--- src/rtl/serial_fa_adder_if.sv ---
// Operand/result handshake bundle for the bit-serial full-adder sequencer.
// The slave side is the adder; the master side is whoever supplies operands and takes results.
interface serial_fa_adder_if #(
  parameter int WIDTH = 8
);
  logic             in_valid;
  logic             in_ready;
  logic [WIDTH-1:0] a;
  logic [WIDTH-1:0] b;
  logic             cin;
  logic             out_valid;
  logic             out_ready;
  logic [WIDTH-1:0] sum;
  logic             cout;
  logic             ovf;
  logic             busy;

  modport slave (
    input  in_valid, a, b, cin, out_ready,
    output in_ready, out_valid, sum, cout, ovf, busy
  );

  modport master (
    output in_valid, a, b, cin, out_ready,
    input  in_ready, out_valid, sum, cout, ovf, busy
  );
endinterface

--- src/rtl/serial_fa_adder.sv ---
// Bit-serial adder: sequences one full-adder cell LSB-first over WIDTH clocks and
// returns sum, carry-out and signed overflow through a valid/ready handshake.
module serial_fa_adder #(
  parameter int WIDTH = 8
) (
  input  logic            clk,
  input  logic            rst_n,
  serial_fa_adder_if.slave bus
);

  localparam int CNT_W = (WIDTH > 1) ? $clog2(WIDTH) : 1;

  localparam logic [1:0] S_IDLE = 2'd0;
  localparam logic [1:0] S_RUN  = 2'd1;
  localparam logic [1:0] S_DONE = 2'd2;

  localparam logic [CNT_W-1:0] LAST_BIT = CNT_W'(WIDTH - 1);

  // Returns {carry, sum} of a one-bit full adder.
  function automatic logic [1:0] full_add(input logic x, input logic y, input logic c);
    return {(x & y) | (x & c) | (y & c), x ^ y ^ c};
  endfunction

  logic [1:0]       state_q, state_d;
  logic [WIDTH-1:0] a_sr_q, a_sr_d;
  logic [WIDTH-1:0] b_sr_q, b_sr_d;
  // Only WIDTH-1 sum bits need storing; the MSB comes straight from the cell on the last step.
  logic [WIDTH-2:0] s_sr_q, s_sr_d;
  logic             carry_q, carry_d;
  logic [CNT_W-1:0] cnt_q, cnt_d;
  logic [WIDTH-1:0] sum_q, sum_d;
  logic             cout_q, cout_d;
  logic             ovf_q, ovf_d;

  logic [1:0]       fa;
  logic             fa_s;
  logic             fa_c;

  assign fa   = full_add(a_sr_q[0], b_sr_q[0], carry_q);
  assign fa_s = fa[0];
  assign fa_c = fa[1];

  always_comb begin
    state_d = state_q;
    a_sr_d  = a_sr_q;
    b_sr_d  = b_sr_q;
    s_sr_d  = s_sr_q;
    carry_d = carry_q;
    cnt_d   = cnt_q;
    sum_d   = sum_q;
    cout_d  = cout_q;
    ovf_d   = ovf_q;
    case (state_q)
      S_IDLE: begin
        if (bus.in_valid) begin
          a_sr_d  = bus.a;
          b_sr_d  = bus.b;
          carry_d = bus.cin;
          cnt_d   = '0;
          state_d = S_RUN;
        end
      end
      S_RUN: begin
        a_sr_d  = a_sr_q >> 1;
        b_sr_d  = b_sr_q >> 1;
        s_sr_d  = (WIDTH-1)'({fa_s, s_sr_q} >> 1);
        carry_d = fa_c;
        if (cnt_q == LAST_BIT) begin
          // carry_q here is the carry into the MSB, fa_c the carry out of it.
          sum_d   = {fa_s, s_sr_q};
          cout_d  = fa_c;
          ovf_d   = carry_q ^ fa_c;
          state_d = S_DONE;
        end else begin
          cnt_d = cnt_q + CNT_W'(1);
        end
      end
      S_DONE: begin
        if (bus.out_ready) begin
          state_d = S_IDLE;
        end
      end
      default: begin
        state_d = S_IDLE;
      end
    endcase
  end

  always_ff @(posedge clk or negedge rst_n) begin
    if (!rst_n) begin
      state_q <= S_IDLE;
      a_sr_q  <= '0;
      b_sr_q  <= '0;
      s_sr_q  <= '0;
      carry_q <= 1'b0;
      cnt_q   <= '0;
      sum_q   <= '0;
      cout_q  <= 1'b0;
      ovf_q   <= 1'b0;
    end else begin
      state_q <= state_d;
      a_sr_q  <= a_sr_d;
      b_sr_q  <= b_sr_d;
      s_sr_q  <= s_sr_d;
      carry_q <= carry_d;
      cnt_q   <= cnt_d;
      sum_q   <= sum_d;
      cout_q  <= cout_d;
      ovf_q   <= ovf_d;
    end
  end

  assign bus.in_ready  = (state_q == S_IDLE);
  assign bus.out_valid = (state_q == S_DONE);
  assign bus.busy      = (state_q == S_RUN);
  assign bus.sum       = sum_q;
  assign bus.cout      = cout_q;
  assign bus.ovf       = ovf_q;

endmodule

--- src/flat_wrapper.sv ---
// flat-port wrapper written by rule: the top's interface ports become plain ports
module serial_fa_adder_flat 
#(
  parameter int WIDTH = 8
)
  (clk, rst_n, bus_in_valid, bus_a, bus_b, bus_cin, bus_out_ready, bus_in_ready, bus_out_valid, bus_sum, bus_cout, bus_ovf, bus_busy);
  serial_fa_adder_if #(.WIDTH(WIDTH)) bus_i ();
  input  logic clk;
  input  logic rst_n;
  input wire logic [$bits(bus_i.in_valid)-1:0] bus_in_valid;
  input wire logic [$bits(bus_i.a)-1:0] bus_a;
  input wire logic [$bits(bus_i.b)-1:0] bus_b;
  input wire logic [$bits(bus_i.cin)-1:0] bus_cin;
  input wire logic [$bits(bus_i.out_ready)-1:0] bus_out_ready;
  output wire logic [$bits(bus_i.in_ready)-1:0] bus_in_ready;
  output wire logic [$bits(bus_i.out_valid)-1:0] bus_out_valid;
  output wire logic [$bits(bus_i.sum)-1:0] bus_sum;
  output wire logic [$bits(bus_i.cout)-1:0] bus_cout;
  output wire logic [$bits(bus_i.ovf)-1:0] bus_ovf;
  output wire logic [$bits(bus_i.busy)-1:0] bus_busy;
  assign bus_i.in_valid = bus_in_valid;
  assign bus_i.a = bus_a;
  assign bus_i.b = bus_b;
  assign bus_i.cin = bus_cin;
  assign bus_i.out_ready = bus_out_ready;
  assign bus_in_ready = bus_i.in_ready;
  assign bus_out_valid = bus_i.out_valid;
  assign bus_sum = bus_i.sum;
  assign bus_cout = bus_i.cout;
  assign bus_ovf = bus_i.ovf;
  assign bus_busy = bus_i.busy;
  serial_fa_adder #(.WIDTH(WIDTH)) u_core (.clk(clk), .rst_n(rst_n), .bus(bus_i));
endmodule
--- config.mk ---
export PLATFORM = ihp-sg13g2
export DESIGN_NAME = serial_fa_adder_flat
export DESIGN_NICKNAME = d
export VERILOG_FILES = /design/src/rtl/serial_fa_adder_if.sv /design/src/rtl/serial_fa_adder.sv /design/src/flat_wrapper.sv
export SDC_FILE = /design/constraint.sdc
export NUM_CORES = 1
export LEC_CHECK = 0
export ABC_AREA = 0
export BUFFER_PORTS_ARGS = -buffer_cell sg13g2_buf_2
export CAP_MARGIN = 20
export CORE_MARGIN = 35
export CORE_UTILIZATION = 40
export DETAILED_ROUTE_END_ITERATION = 8
export PLACE_DENSITY_LB_ADDON = 0.05
export SLEW_MARGIN = 20
export SYNTH_ARGS = -nofsm -noshare
export SYNTH_HDL_FRONTEND = slang
export SYNTH_SLANG_ARGS = --single-unit
export TNS_END_PERCENT = 1
--- constraint.sdc ---
create_clock -name clk -period 1.1 [get_ports clk]
set_clock_uncertainty 0.1 [all_clocks]
set_input_delay 0.22 -clock clk [delete_from_list [all_inputs] [get_ports clk]]
set_output_delay 0.22 -clock clk [all_outputs]
set_load 0.01 [all_outputs]
==> impl_metrics.tcl <==
set metrics [dict create \
    tapcell.inserted 0 \
    period_share_pct 98.07 \
    grt_pass1_wl_mm 8.582 \
    dp_hpwl_mm 4.513 \
    drv_cap 0 \
    layout_common_cells "44 x mux2_1, 37 x dfrbpq_1, 36 x buf_2" \
    wl_per_cell_um 28.66 \
    clk_path_buf_depth 2 \
    cts_tree "built" \
    place_congestion 0.5078 \
    crit_fanout 4 \
    drv_fanout 0 \
    tritoncts.num_buffers 9 \
    grt_start_max_net_pins 9 \
    die_width_um 160.6 \
    crit_start "u_core.state_q[1]" \
    die-height_um 160.6 \
    dieArea_mm2 0.02580 \
    worstPathRequired_ns 0.78 \
    worstSetupEndpointType "output port" \
    yosysSeqAreaShare_pct 58.18 \
    num_rows 23 \
    yosysTopAreaCellShare_pct 58.18 \
    drtIter0Drc 29 \
    grt_usage_pct 3.075 \
    cpPeakStageDelay_ns 0.19 \
    slew_headroom_pct 90.98 \
    synth_ff_type "dfrbpq_1" \
    power.total_mw 6.284 \
    ant_nets 0 \
    synth.area.top_cells "dfrbpq_1 58%, mux2_1 24%, buf_8 2.9%" \
    status "complete, no violations" \
    n_antenna_cell 0 \
    numPlacedInstances 181 \
    drc_errors 0 \
    io-pin-count 34 \
    avgSynthCellArea_um2 23.97 \
    start_kind "register" \
    syn-num-nets 158 \
    fp.coreArea_mm2 0.007845 \
    worstHoldPathType "in -> reg" \
    syn_inst 137 \
    cts.clk_slew.worst_paths_ns 0.04 \
    fin_crit_ns 1.079 \
    drv_slew 0 \
    rsz0062_at_grt "yes" \
    totalWireLength_mm 5.646 \
    synth_top_area_cell "dfrbpq_1" \
    power_leakage_nw 268.3 \
    antenna_found_initial 0 \
    overflow 0 \
    cp_slowest_cell "dfrbpq_2" \
    drive_above_1_share_pct 29.95 \
    hp-start "bus_out_ready" \
    finalSetupViolations 0 \
    p_per_area_mw_per_mm2 1596 \
    dpl_cell_area_mm2 0.003658 \
    clock.fmax_mhz 927.0 \
    final_cell_area_mm2 0.003937 \
    rr_startpoint "u_core.state_q[1]" \
    nFillCells 461 \
    io_buffers 33 \
    ys_ff_latch 39 \
    initial_core_util_pct 41.86 \
    critPathKind "reg -> out" \
    synthToLayoutAreaGrowth_pct 19.89 \
    firstDrtPassIters 4 \
    clock_tree.htree_level_count 3 \
    final_common_cell "mux2_1" \
    cts.sinks 39 \
    ys.warnings.count 1 \
    critPathArrivalTime_ns 0.76 \
    tightestPinTransition_ns 0.2263 \
    ys_types 23 \
    clock_latency_ns 0.22 \
    crit_chain "nand2b_1, buf_8, buf_16, inv_8, buf_8" \
    routed_via_density 5.741 \
    ir_drop_mv 6.169 \
    netlist_area_mm2 0.003284 \
    nNetsFinal 219 \
    vias 1131 \
    cts_root_buffer "buf_4" \
    first_global_vias 1273 \
    critPathMostFrequentCell "buf_8" \
    finalHoldViolations 0 \
    hold-worst-slack_ns 0.09385 \
    fin_cells 197 \
]
## kinds of logic after synthesis
| group | share of synthesized area, % |
|---|---|
| AOI/OAI and AO/OA | 5.578 |
| muxes | 24.31 |
| buffers and inverters | 5.359 |
| xor gates and xnor gates | 0.8840 |
| DFF | 58.18 |
| and+or+nand+nor | 5.691 |
## power by group
| group | total (mW) | internal (mW) | switching (mW) |
|---|---|---|---|
| clock | 0.597 | 0.302 | 0.294 |
| sequential | 3.22 | 2.93 | 0.294 |
| combinational | 2.46 | 1.61 | 0.858 |
| total | 6.28 | 4.84 | 1.45 |
## worst max-delay path, delay by kind of cell (launching register included)
kind | cells | cell delay (ns)
buffers and inverters | 4 | 0.25
AND/OR/NAND/NOR | 1 | 0.10
flip-flops | 1 | 0.19
## synthesized netlist by cell type, drive strengths merged (2+ instances only)
| master | number |
|---|---|
| nand2b | 5 |
| a22oi | 2 |
| buf | 8 |
| xnor2 | 2 |
| o21ai | 9 |
| a21oi | 3 |
| mux2 | 44 |
| inv | 5 |
| a21o | 3 |
| nand2 | 5 |
| nor2 | 3 |
| nor2b | 3 |
| dfrbpq | 39 |
## repair_timing
| action | 4_1_cts | 5_1_grt |
|---|---|---|
| hold endpoints to repair | 0 | 0 |
| setup buffers | 2 | 4 |
| pin swaps | 0 | 1 |
| cloned | 0 | 0 |
| hold buffers | 0 | 0 |
| setup endpoints to repair | 2 | 12 |
| gates resized for setup | 10 | 4 |
## metrics by stage
step / TNS [ns] / setup slack [ns] / utilization (%)
after global placement: 0 / 0.07110 / 46.62
after detailed placement: 0 / 0.05594 / 46.62
after global routing: -0.1337 / -0.04539 / 50.19
final: 0 / 0.02127 / 50.19
after CTS: -0.01432 / -0.01432 / 49.28
after floorplan: 0 / 0.1092 / -
## layout make-up
type	instances	area, µm²	area share (%)
sequential	39	1914	48.62
multi-input combinational	85	1201	30.51
timing repair buffer	58	645.9	16.41
clock buffer	9	130.6	3.318
inverter	5	39.92	1.014
clock inverter	1	5.443	0.1382
## state kept, by name, indices dropped and copies added (netlist names)
signal / flops
u_core.bus.cout: 1
u_core.s_sr_q: 7
u_core.cnt_q: 3
u_core.b_sr_q: 8
u_core.a_sr_q: 8
u_core.state_q: 2
u_core.bus.ovf: 1
u_core.carry_q: 1
u_core.bus.sum: 8
## path summary, 6_finish.rpt
path / endpoint / slack (ns) / cells after the start
max in group asynchronous: u_core.a_sr_q[1] / 0.48 / 3
setup / recovery: bus_busy / 0.02 / 5
hold / removal: u_core.state_q[1] / 0.09 / 3
setup reg to reg: u_core.bus.sum[6] / 0.04 / 6
hold reg to reg: u_core.bus.cout / 0.20 / 2
min in group asynchronous: u_core.bus.sum[0] / 0.15 / 1
## per-layer routing
metal	routed length (µm)	global-route usage, %	up-vias	share of wire (%)
Metal5	0	0	-	0
Metal4	43	0	0	0.76
Metal3	2918	5.848	6	52
Metal2	2684	6.487	492	48
Metal1	-	-	633	-
(Power assumes the default switching activity.)
